<file path="src/rtl/fir_tap_accumulator.sv">
// Serial tap accumulator: sums TAPS signed products, rounds and scales by 2^-FRAC to 16 bits.
// Optional output saturation with a sticky overflow flag when SAT_EN is defined.
module fir_tap_accumulator #(
   parameter int TAPS  = 32,
   parameter int ACC_W = 40,
   parameter int FRAC  = 15
) (
   input  logic        clk,
   input  logic        rst,
   input  logic        start,
   input  logic        valid_in,
   input  logic [31:0] mul_in,
   output logic [15:0] data_out,
   output logic        valid_out,
   output logic        busy,
   output logic        ovf
);

   localparam int CNT_W = (TAPS > 1) ? $clog2(TAPS) : 1;
   localparam int R_W   = ACC_W + 1 - FRAC;
   localparam logic [CNT_W-1:0] LAST_CNT = CNT_W'(TAPS - 1);
   localparam logic [ACC_W:0]   HALF     = (ACC_W + 1)'(1) << (FRAC - 1);

   logic [ACC_W-1:0] acc_q, acc_d;
   logic [CNT_W-1:0] cnt_q, cnt_d;
   logic [15:0]      data_q, data_d;
   logic             valid_q, valid_d;

   logic [CNT_W-1:0] eff_cnt;
   logic [ACC_W-1:0] sum;
   logic [ACC_W:0]   rnd;
   logic [R_W-1:0]   r;
   logic [15:0]      fmt;
   logic             clip;

   // Rounding adds one guard bit so the half-LSB bias can never wrap the sum.
   always_comb begin
      eff_cnt = start ? '0 : cnt_q;
      sum     = (start ? '0 : acc_q) + {{(ACC_W-32){mul_in[31]}}, mul_in};
      rnd     = {sum[ACC_W-1], sum} + HALF;
      r       = rnd[ACC_W:FRAC];
   end

`ifdef SAT_EN
   logic ovf_q, ovf_d;

   // Any disagreement among the bits above bit 15 means r is outside int16.
   always_comb begin
      clip = ~((&r[R_W-1:15]) | ~(|r[R_W-1:15]));
      if (clip) fmt = r[R_W-1] ? 16'h8000 : 16'h7FFF;
      else      fmt = r[15:0];
   end

   always_ff @(posedge clk) begin
      if (rst) ovf_q <= 1'b0;
      else     ovf_q <= ovf_d;
   end

   always_comb begin
      ovf_d = ovf_q;
      if (valid_in && (eff_cnt == LAST_CNT) && clip) ovf_d = 1'b1;
   end

   assign ovf = ovf_q;
`else
   always_comb begin
      clip = 1'b0;
      fmt  = r[15:0];
   end

   assign ovf = 1'b0;
`endif

   always_comb begin
      acc_d   = acc_q;
      cnt_d   = cnt_q;
      data_d  = data_q;
      valid_d = 1'b0;
      if (valid_in) begin
         if (eff_cnt == LAST_CNT) begin
            acc_d   = '0;
            cnt_d   = '0;
            data_d  = fmt;
            valid_d = 1'b1;
         end else begin
            acc_d = sum;
            cnt_d = eff_cnt + CNT_W'(1);
         end
      end else if (start) begin
         acc_d = '0;
         cnt_d = '0;
      end
   end

   always_ff @(posedge clk) begin
      if (rst) begin
         acc_q   <= '0;
         cnt_q   <= '0;
         data_q  <= '0;
         valid_q <= 1'b0;
      end else begin
         acc_q   <= acc_d;
         cnt_q   <= cnt_d;
         data_q  <= data_d;
         valid_q <= valid_d;
      end
   end

   assign data_out  = data_q;
   assign valid_out = valid_q;
   assign busy      = (cnt_q != '0);

endmodule
</file>
<file path="config.mk">
export PLATFORM = ihp-sg13g2
export DESIGN_NAME = fir_tap_accumulator
export DESIGN_NICKNAME = d
export VERILOG_FILES = /design/src/rtl/fir_tap_accumulator.sv
export SDC_FILE = /design/constraint.sdc
export NUM_CORES = 1
export LEC_CHECK = 0
export CAP_MARGIN = 20
export CORE_ASPECT_RATIO = 1.75
export CORE_MARGIN = 24
export CORE_UTILIZATION = 40
export CTS_CLUSTER_SIZE = 7
export DETAILED_ROUTE_END_ITERATION = 12
export DONT_BUFFER_PORTS = 1
export PLACE_DENSITY = 0.52
export SLEW_MARGIN = 30
export SYNTH_ARGS = -nofsm -noshare
export SYNTH_HDL_FRONTEND = slang
export SYNTH_SLANG_ARGS = --single-unit
</file>
<file path="constraint.sdc">
create_clock -name clk -period 6.3 [get_ports clk]
set_input_delay 0.945 -clock clk [delete_from_list [all_inputs] [get_ports clk]]
set_output_delay 0.945 -clock clk [all_outputs]
set_load 0.05 [all_outputs]
</file>
---- Yosys cells after proc, flatten, opt, wreduce, memory -nomap -nowiden ----
Index checks and enable logic that the tools add are counted.
word-level totals
  flip-flop bits (word level) ............. 62
  latch bits .............................. 0
  bits in writable memories ............... 0
  bits in read-only memories .............. 0
  input bits .............................. 36
  output and inout bits ................... 19
  word-level logic and storage cells ...... 19
  memories kept ........................... 0
operators by class
  $add $sub $neg .......................... 3
  multipliers ............................. 0
  divide/modulo/power cells ............... 0
  $lt $le $gt $ge ......................... 0
  equal/unequal tests ..................... 1
  shifts and indexed selects .............. 0
  muxes and demuxes ....................... 7
  bitwise logic cells ..................... 1
  reductions and logical operators ........ 3
operators by type and width
  operator                                         number
  two-way mux 40 bit                               3
  adder 40 bit                                     1
  adder 31 x 16 -> 31 bit (second input constant)  1
  two-way mux 5 bit                                3
  adder 5 x 1 -> 5 bit (second input constant)     1
  == test 5 bit (second input constant)            1
  nonzero test 5 bit                               1
  AND reduction 2 bit                              1
  OR reduction 2 bit                               1
  two-way mux 1 bit                                1
  inverter 1 bit                                   1

---- Depth between registers and ports, before layout ----
Gate-level depths: netlist of the first run.
  depth after elaboration ................. 4
  depth in mapped cells ................... 17
  gate-level depth less buffers ........... 14

---- Worst setup path after synthesis of the first run ----
OpenSTA, ideal clock, no wires.
  path kind ............................... input port to flip-flop
  start point ............................. input port mul_in[12]
  end point ............................... register data_q[14] (netlist: data_out[14])
  arrival ................................. 3.239 ns
  slack ................................... 2.937 ns
  cell stages on the path ................. 17
  buffers on the path ..................... 3
  cells stage by stage .................... buf_2 > nor2_1 > nor3_1 > a221oi_1 > o21ai_1 > a21o_1 > a221oi_1 > xnor2_1 > nand4_1 > buf_4 > nor4_2 > and4_1 > buf_8 > nand4_1 > nand3b_1 > a21o_1 > a21oi_2
between the ends
  cells in the longest elaborated chain, start to end .. 2
RTL lines
  element                  line  text
  start: declaration       12    input logic [31:0] mul_in,
  adder 40 bit             39    sum = (start ? '0 : acc_q) + {{(ACC_W-32){mul_in[31]}}, mul_in};
  adder 31 x 16 -> 31 bit  40    rnd = {sum[ACC_W-1], sum} + HALF;
  end signal: assignment   104   data_q <= data_d;
  end: declaration         26    logic [15:0] data_q, data_d;
No other way between the ends.
A chain may end at the register's enable or synchronous reset.

---- Worst setup path in the final report of the first run ----
  start point ............................. input port mul_in[0]
  end point ............................... register data_q[15] (netlist: data_out[15])
Same word-level chain as after synthesis.

==> metrics, run 1 <==
post-route ant nets 0; CTS max path bufs 2; setup tns final 0 ps; Syn Std Cell Area 9284 um2; most used cell, CP a221oi_1; hold crit path type reg -> reg; DRC 0; worst setup margin 2393 ps; critical path capture point type flip-flop; Syn Area/Cell roughly 12 um2; Cell Chain, Critical Path a21o_1 -> a221oi_1 -> o21ai_1 -> a221oi_1 -> nor3_1 -> a221oi_1 -> xnor2_1 -> nand4_1 -> nor4_2 -> and4_1 -> nand4_1 -> nor3_2 -> xor2_1 -> a21o_1; Slew HR 0.7956; Max stage delay on crit path 350 ps; Top Ports 55; GP Congestion roughly 0.50; CTS tree done; largest net degree at the start of global routing 68; Die Wd roughly 160 um; yosys warns 1; Yosys cell types 34; worst-path maximum fanout 6; layout cell share with drive strength beyond 1 0.01538; routed vias 5089; commonest non-fill, non-tap cell in the layout o21ai_1; number of port buffers 0; wl on Metal2 12010 um; die area 40720 um2; Die H 249.5 um; initial antenna violation count 0; fin nets 815; clk root buf buf_8; critical path depth in cells 14; via/cell ratio 6.524; setup slack at placement 2216 ps; DR pass1 iterations 4; Placed Instance Area 9268 um2; Clock Skew 3.880 ps; Top Family by Delay on Critical Path simple AND/OR/NAND/NOR gates; fmax 256.0 MHz; cell leakage power 0.8313 uW; # setup viols final 0; Metal4 WL post-DR 896 um; sequential area share after synthesis 0.2797; setup bufs post-CTS 0; hpwl dp about 16000 um; Cells after Synth 765; Synth Register Bits 53; WP data required 6360 ps; Post-Route WL approximately 21000 um; number of H-tree levels 3; Initial Util 0.4117; first-pass GRT wire length 32100 um; Worst-path clk slew 30 ps; final hold vios 0; Max Cap Viol 0; number of global-route vias before repair roughly 4900; PD cells ~86 nW/um2; TritonCTS buffer count 9; peak supply drop 650.8 uV; Slowest-stage cell, CP nand4_1; Tmin final 3907 ps; CTS sink count 53; run status complete, no violations; post-CTS resize count 0; Post-CTS Hold Buffers 0; worst-margin pin slew 512.5 ps; startpoint types primary input; core outline area 22550 um2; max-slew violations 0; RSZ-0062 raised after global routing no; commonest non-fill, non-tap cells in the layout o21ai_1, nand2_1, nor2_1; max-fanout violation count 0; final instance area approximately 9500 um2; gr usage total 0.06998; Worst Reg-to-Reg Cells 14; cell depth of the worst min-delay path 2; Data arrival, critical path roughly 4000 ps; Worst Path Buf+Inv 0; row count 52; DR iter-0 viols 265; CP Class in -> reg; Tap Count 0; n_diodes 0; Area Overhead vs Synth 2.286%; Metal3 routed WL 8078 um; total congestion overflow 0; WL/cell 26.91 um; later-pin clock latency in the skew report 180 ps; final worst-path cycle share 0.6202
## state kept, by name (all words and copies together) (netlist names)
| register | cells |
|---|---|
| acc_q | 31 |
| cnt_q | 5 |
| data_out | 16 |
| valid_out | 1 |
## path summary, 6_finish.rpt
path                             start                         to  slack (ps)
setup / recovery             mul_in[0]  data_out[15]$_SDFFE_PP0P_        2390
hold / removal    acc_q[29]$_SDFF_PP0_       acc_q[29]$_SDFF_PP0_         340
setup reg to reg   acc_q[0]$_SDFF_PP0_  data_out[15]$_SDFFE_PP0P_        2950
hold reg to reg   acc_q[29]$_SDFF_PP0_       acc_q[29]$_SDFF_PP0_         340
## where the power goes
group          internal [uW]  switching, uW
clock                    107           90.3
sequential               472           11.6
combinational           55.3           79.0
## metal layers
layer,global-route usage,vias to the layer above,part of all wire
Metal1,-,2617,-
Metal3,0.09585,136,0.38
Metal2,0.1932,2336,0.57
Metal4,0.001663,0,0.043
Metal5,0,-,0
## synth_stat cells
master | number | share of area
buf_4 | 1 | 0.0016
tielo | 1 | 0.00078
mux2_1 | 2 | 0.0039
nor4_1 | 5 | 0.0059
and3_1 | 8 | 0.011
dfrbpq_1 | 53 | 0.28
o21ai_1 | 82 | 0.080
nand3_1 | 26 | 0.025
a22oi_1 | 36 | 0.042
or2_1 | 16 | 0.016
xor2_1 | 19 | 0.030
a21oi_2 | 1 | 0.0016
nand2b_1 | 18 | 0.018
and2_1 | 20 | 0.020
a21o_1 | 19 | 0.026
or4_1 | 1 | 0.0016
nand2_1 | 79 | 0.062
nor3_2 | 1 | 0.0018
and4_1 | 3 | 0.0047
a21oi_1 | 56 | 0.055
nor4_2 | 1 | 0.0023
buf_1 | 59 | 0.046
nor2_1 | 79 | 0.062
tiehi | 1 | 0.00078
inv_1 | 32 | 0.019
nand3b_1 | 6 | 0.0082
buf_8 | 1 | 0.0025
a221oi_1 | 11 | 0.017
or3_1 | 2 | 0.0027
nand4_1 | 11 | 0.013
buf_2 | 8 | 0.0078
xnor2_1 | 50 | 0.078
nor3_1 | 28 | 0.027
nor2b_1 | 29 | 0.028
## worst reg2reg max path, stage delays in order, from the launching register on
cell	delay, ps
dfrbpq_1	200
a21o_1	120
a221oi_1	200
o21ai_1	230
a221oi_1	240
nor3_1	100
a221oi_1	320
xnor2_1	240
nand4_1	350
nor4_2	290
and4_1	260
nand4_1	300
nor3_2	140
xor2_1	130
a21o_1	110
## metrics by stage
stage / hold WS [ps] / power (uW) / cells / util
finish: 337.5 / 816.1 / 780 / 0.4211
global route: 341.2 / 852.4 / 780 / 0.4211
CTS: 326.7 / 823.6 / 780 / 0.4211
detailed placement: 315.9 / 620.6 / 768 / 0.4110
global placement: 306.7 / 617.9 / 768 / 0.4110
floorplan: 293.4 / 609.2 / 817 / -
## area by class of cell
type                            instances  area [um2]
Fill cell                            1492       13050
Multi-Input combinational cell        609        5960
Inverter                               32       174.2
Clock buffer                            9       212.3
Clock inverter                          3       16.33
Sequential cell                        53        2596
Tie cell                               54       391.9
Timing Repair Buffer                   20       145.2
## cells by family (layout without fill, tap and decap cells)
kind of cell / Yosys count / after routing / synth area share
buf+inv: 101 / 64 / 0.07681
flops: 53 / 53 / 0.2797
simple gates: 333 / 333 / 0.3084
xor+xnor: 69 / 69 / 0.1079
mux: 2 / 2 / 0.003909
other cells: 2 / 54 / 0.001564
compound gates: 205 / 205 / 0.2217
Note: power is estimated with default switching activity, not from simulation.
==> run 2: changes to the inputs <==
==> constraint.sdc (replaced) <==
create_clock -name clk -period 3.8 [get_ports clk]
set_input_delay 0.57 -clock clk [delete_from_list [all_inputs] [get_ports clk]]
set_output_delay 0.57 -clock clk [all_outputs]
set_load 0.05 [all_outputs]
==> run 2 against run 1 <==
  * Count of clock-buffer cells in the layout stayed put
  * Flip-flop and latch count stayed put
  * Global-route usage hardly changed
  * Via count is 0.16% higher
  * Setup slack worse by 1800 ps
  * Register-to-register slack worse by 2200 ps
  * Total power is 66% higher
  * Sequential share of layout area is 0.18 points lower
  * Core utilization is 0.27 points higher
  * Combinational power is 68% higher
  * Non-clock buffer count is 8 higher
  * First-iteration DRC count is 51% higher
==> metrics, run 2 (same netlist as run 1, synthesis figures left out) <==
Placed Instance Area 9330 um2; Tmin final 3207 ps; GP Congestion 0.5034; RSZ-0062 raised after global routing no; Die Wd 163.2 um; final hold vios 0; post-CTS resize count 0; PD cells between 100 and 150 nW/um2; n_diodes 0; post-route ant nets 0; Max stage delay on crit path 280 ps; Data arrival, critical path between 3000 and 4000 ps; commonest non-fill, non-tap cell in the layout o21ai_1; DR iter-0 viols 401; routed vias 5097; clk root buf buf_8; Worst-path clk slew 30 ps; WP data required 3860 ps; most used cell, CP a221oi_1; number of port buffers 0; Die H 249.5 um; total congestion overflow 0; largest net degree at the start of global routing between 60 and 70; Initial Util 0.4117; max-slew violations 0; Area Overhead vs Synth 2.951%; peak supply drop 1954 uV; max-fanout violation count 0; core outline area 22550 um2; TritonCTS buffer count 9; hold crit path type reg -> reg; DR pass1 iterations 4; setup bufs post-CTS 0; Clock Skew 3.166 ps; final worst-path cycle share 0.8440; Cell Chain, Critical Path a21o_1 -> a221oi_1 -> o21ai_1 -> a221oi_1 -> nor3_1 -> a221oi_1 -> xnor2_1 -> nand4_1 -> nor4_2 -> and4_1 -> nand4_1 -> nor3_2 -> xor2_1 -> a21o_1; initial antenna violation count 0; CP Class in -> reg; Biggest register acc_q; gr usage total 0.06996; DRC 0; setup tns final 0 ps; Slew HR 0.8292; worst-path maximum fanout 4; fin nets ~800; via/cell ratio 6.468; CTS sink count 53; Slowest-stage cell, CP nand4_1; Tap Count 0; worst-margin pin slew 428.2 ps; later-pin clock latency in the skew report about 180 ps; layout cell share with drive strength beyond 1 0.01777; first-pass GRT wire length 32200 um; critical path capture point type flip-flop; run status complete, no violations; number of H-tree levels 3; Top Family by Delay on Critical Path simple AND/OR/NAND/NOR gates; Post-Route WL ~21000 um; CTS tree done; WL/cell 26.25 um; CTS max path bufs 2; Top Ports 55; final instance area 9558 um2; cell leakage power 0.8311 uW; commonest non-fill, non-tap cells in the layout o21ai_1, nand2_1, nor2_1; die area 40720 um2; Worst Path Buf+Inv 0; startpoint types primary input; number of global-route vias before repair around 4700; Max Cap Viol 0; row count 52; fmax 311.8 MHz; # setup viols final 0; hpwl dp 16370 um; max reg flops 31; Post-CTS Hold Buffers 0
run 2: layout make-up:
type,instances,area [um2]
Clock buffer,9,212.3
Multi-Input combinational cell,609,5960
Timing Repair Buffer,28,206.8
Inverter,32,174.2
Tie cell,54,391.9
Sequential cell,53,2596
Clock inverter,3,16.33
Fill cell,1477,12990
run 2: metal layers:
layer | wire length [um] | GRT usage
Metal2 | 11990 | 0.1986
Metal3 | 7882 | 0.09142
Metal5 | 0 | 0
Metal4 | 818 | 0.001774
run 2: path summary, 6_finish.rpt:
path	to	slack, ps	cells after the start	start
max reg2reg	data_out[15]$_SDFFE_PP0P_	740	15	acc_q[2]$_SDFF_PP0_
max	data_out[15]$_SDFFE_PP0P_	590	14	mul_in[0]
min reg2reg	acc_q[29]$_SDFF_PP0_	320	2	acc_q[29]$_SDFF_PP0_
min	acc_q[29]$_SDFF_PP0_	320	2	acc_q[29]$_SDFF_PP0_
run 2: worst reg2reg max path: stages (launching register included):
cell      delay [ps]
dfrbpq_1         230
nor2_1           100
or3_1            170
o21ai_1          180
buf_1            160
a21o_1           190
a22oi_1          140
a221oi_1         190
xor2_1           240
nand4_1          190
nor4_2           250
and4_1           260
nand4_1          280
nor3_2           140
xor2_1           130
a21o_1           110
run 2: metrics by stage:
| stage | instances | worst slack, ps | power, uW | hold slack, ps | util |
|---|---|---|---|---|---|
| finish | 788 | 592.7 | 1355 | 321.8 | 0.4239 |
| global route | 788 | 10.66 | 1412 | 348.5 | 0.4239 |
| CTS | 788 | 526.0 | 1363 | 318.7 | 0.4239 |
| detailed placement | 776 | 339.2 | 1032 | 309.3 | 0.4137 |
| global placement | 776 | 360.8 | 1028 | 318.2 | 0.4137 |
| floorplan | 817 | 811.5 | 1010 | 293.4 | - |
run 2: power by group:
group / switching [uW] / total [uW] / internal, uW
clock network: 150 / 327 / 177
registers: 19.2 / 802 / 783
logic: 132 / 225 / 93.2
==> run 3: changes to the inputs <==
--- a/config.mk
+++ b/config.mk
@@ -5,6 +5,7 @@
 export SDC_FILE = /design/constraint.sdc
 export NUM_CORES = 1
 export LEC_CHECK = 0
+export ABC_AREA = 1
 export CAP_MARGIN = 20
 export CORE_ASPECT_RATIO = 1.75
 export CORE_MARGIN = 24
@@ -12,7 +13,7 @@
 export CTS_CLUSTER_SIZE = 7
 export DETAILED_ROUTE_END_ITERATION = 12
 export DONT_BUFFER_PORTS = 1
-export PLACE_DENSITY = 0.52
+export PLACE_DENSITY = 0.54
 export SLEW_MARGIN = 30
 export SYNTH_ARGS = -nofsm -noshare
 export SYNTH_HDL_FRONTEND = slang
==> constraint.sdc (replaced) <==
create_clock -name clk -period 2.75 [get_ports clk]
set_input_delay 0.4125 -clock clk [delete_from_list [all_inputs] [get_ports clk]]
set_output_delay 0.4125 -clock clk [all_outputs]
set_load 0.05 [all_outputs]
==> run 3 against run 2 <==
  * Critical path type unchanged
  * Sequential share of layout area increased by 1.5 points
  * Hold slack worse by 38 ps
  * Area after synthesis is 24% lower
  * Total power up 34%
  * Largest power group unchanged
  * Synthesized cell count shrank 25%
  * Critical path depth grew 19
  * Cell count grew 1.3%
  * The run now ends with setup timing unresolved
  * Clock skew rose by 1.4 ps
  * Non-clock buffer count grew 154
  * Die area fell by 19%
==> metrics, run 3 <==
run status finished with violations; failing checks setup timing; DR iter-0 viols between 200 and 250; GP Congestion 0.5002; number of H-tree levels 3; Max stage delay on crit path between 150 and 200 ps; Data arrival, critical path 3300 ps; peak supply drop about 2000 uV; Flop pwr share 0.600; hpwl dp ~13000 um; Die H approximately 220 um; Worst Reg-to-Reg Cells 32; DR pass1 iterations 4; cell with the most instances after synthesis nand2_1; r2r setup slk -420 ps; fin nets approximately 830; Syn Std Cell Area about 7000 um2; commonest cells in the netlist nand2_1, inv_1, nand3_1, a21oi_1, dfrbpq_1; Net Switching 375.5 uW; worst setup margin -482.8 ps; Critical Path Start start; first-pass GRT wire length approximately 28000 um; # setup viols final 18; Initial Util 0.4135; cell leakage power between 0.5 and 0.6 uW; Area Overhead vs Synth 28.81%; yosys warns 1; CTS tree done; gr usage total 0.07590; critical path depth in cells 33; Tap Count 0; WL/cell 21.63 um; worst-path maximum fanout 38; core outline area 16980 um2; Switching Fraction 0.2068; clock share of power 0.246; Tmin final 3233 ps; Post-CTS Hold Buffers 0; max-fanout violation count 0; WP data required 2810 ps; Pint about 1400 uW; via/cell ratio around 5.4; Top Family by Delay on Critical Path simple AND/OR/NAND/NOR gates; total congestion overflow 0; Comb power frac 0.154; sequential area share after synthesis 0.3698; final worst-path cycle share 1.176; Worst-path clk slew 30 ps; worst-margin pin slew 483.2 ps; share of the synthesized area in the top cell type 0.3698; row count 45; CP Class in -> reg; DRC 0; Max Cap Viol 0; Clock Skew 4.537 ps; Fillers 1083; RSZ-0062 raised after global routing yes; number of global-route vias before repair 4465; Post-Route WL 17260 um; most used cell, CP nand3_1; Syn Area/Cell 12.19 um2; startpoint types primary input; die area 33080 um2; Synth Register Bits 53; CTS max path bufs 2; n_diodes 0; later-pin clock latency in the skew report 180 ps; routed vias 4273; layout cell share with drive strength beyond 1 0.1278; clk root buf buf_8; TritonCTS buffer count 9; Top Ports 55; commonest non-fill, non-tap cells in the layout buf_1, inv_1, nand3_1; largest net degree at the start of global routing 39; max reg flops 31; Power, Total approximately 1800 uW; Worst Path Buf+Inv 1; hold crit path type in -> reg; synth top area cells dfrbpq_1, nand2_1, nand3_1; Die Wd between 100 and 150 um; Yosys cell types 28; Slew HR 0.8073; CTS sink count 53; max-slew violations 0; critical path capture point type flip-flop; post-synth top area cell dfrbpq_1; Slowest-stage cell, CP o21ai_1; initial antenna violation count 0; post-route ant nets 0; Synth Flop Type dfrbpq_1; final core occ 0.5326; PD cells roughly 200 nW/um2; final hold vios 0; Cells after Synth 576; Biggest register acc_q; crit path to data_out[15]$_SDFFE_PP0P_; number of port buffers 0; commonest non-fill, non-tap cell in the layout buf_1; r2r startpoint acc_q[0]$_SDFF_PP0_; Reg2Reg Capture Point data_out[15]$_SDFFE_PP0P_; fmax 309.3 MHz
## run 3: changes by cell type after synthesis, sizes merged, moves of 35 or more
cell   previous run  this run
a22oi            36         0
nor2             79        44
nand3            26        65
xnor2            50        13
buf              69        24
inv              32        81
o21ai            82        43
## run 3: power by group through the flow
stage               Combinational, uW  Clock [uW]  Sequential [uW]
floorplan                         175           0             1100
global placement                  234           0             1100
detailed placement                237           0             1100
CTS                               260         463             1090
global route                      313         487             1090
finish                            280         447             1090
## run 3: final cells by class
type | count | area (um2) | share of cell area
multi-input combinational | 416 | 3910 | 0.4323
sequential | 53 | 2596 | 0.2871
timing repair buffer | 182 | 1439 | 0.1591
inverter | 81 | 479.0 | 0.05296
tie | 54 | 391.9 | 0.04333
clock buffer | 9 | 212.3 | 0.02347
clock inverter | 3 | 16.33 | 0.001805
## run 3: how the worst min path moves through the flow
stage	from	to	slack (ps)	depth (start not counted)
finish	rst	acc_q[20]$_SDFF_PP0_	280	1
global route	rst	acc_q[3]$_SDFF_PP0_	270	1
CTS	rst	acc_q[4]$_SDFF_PP0_	280	1
detailed placement	acc_q[11]$_SDFF_PP0_	acc_q[11]$_SDFF_PP0_	300	2
global placement	acc_q[12]$_SDFF_PP0_	acc_q[12]$_SDFF_PP0_	300	2
floorplan	acc_q[15]$_SDFF_PP0_	acc_q[15]$_SDFF_PP0_	290	2
## run 3: metal layers
metal	track usage	up-vias	wire [um]
Metal5	0	-	0
Metal3	0.1021	116	6343
Metal2	0.2036	1867	10000
Metal4	0.009336	0	916
Metal1	-	2290	-
## run 3: timing repair
action	CTS	global route
setup buffers	101	15
pin swaps	6	21
setup endpoints to repair	16	29
resized for setup	21	50
## run 3: cells by family after synthesis
logic type             Yosys count  synth area share
buffers and inverters          105           0.09509
XOR/XNOR                        16           0.03307
AND/OR/NAND/NOR                292            0.3594
flip-flops                      53            0.3698
other                            2          0.002067
AO/OA/AOI/OAI                  108            0.1406
## run 3: per-stage QoR
step                TNS (ps)  hold slack [ps]  area, um2  std cells  worst slack (ps)
floorplan              -2137            291.3       7437        628            -452.0
global placement       -5943            298.2       8038        716            -535.1
detailed placement     -7090            297.6       8038        716            -584.5
CTS                    -3637            280.8       8987        816            -342.7
global route          -11690            273.8       9045        798            -838.7
finish                 -5492            283.5       9045        798            -482.8
## run 3: worst reg2reg max path, delay by kind of cell (launching register included)
| kind | cells | stage delay (ps) |
|---|---|---|
| simple gates | 30 | 2540 |
| flops | 1 | 190 |
| compound gates | 1 | 180 |
| xor+xnor | 1 | 130 |
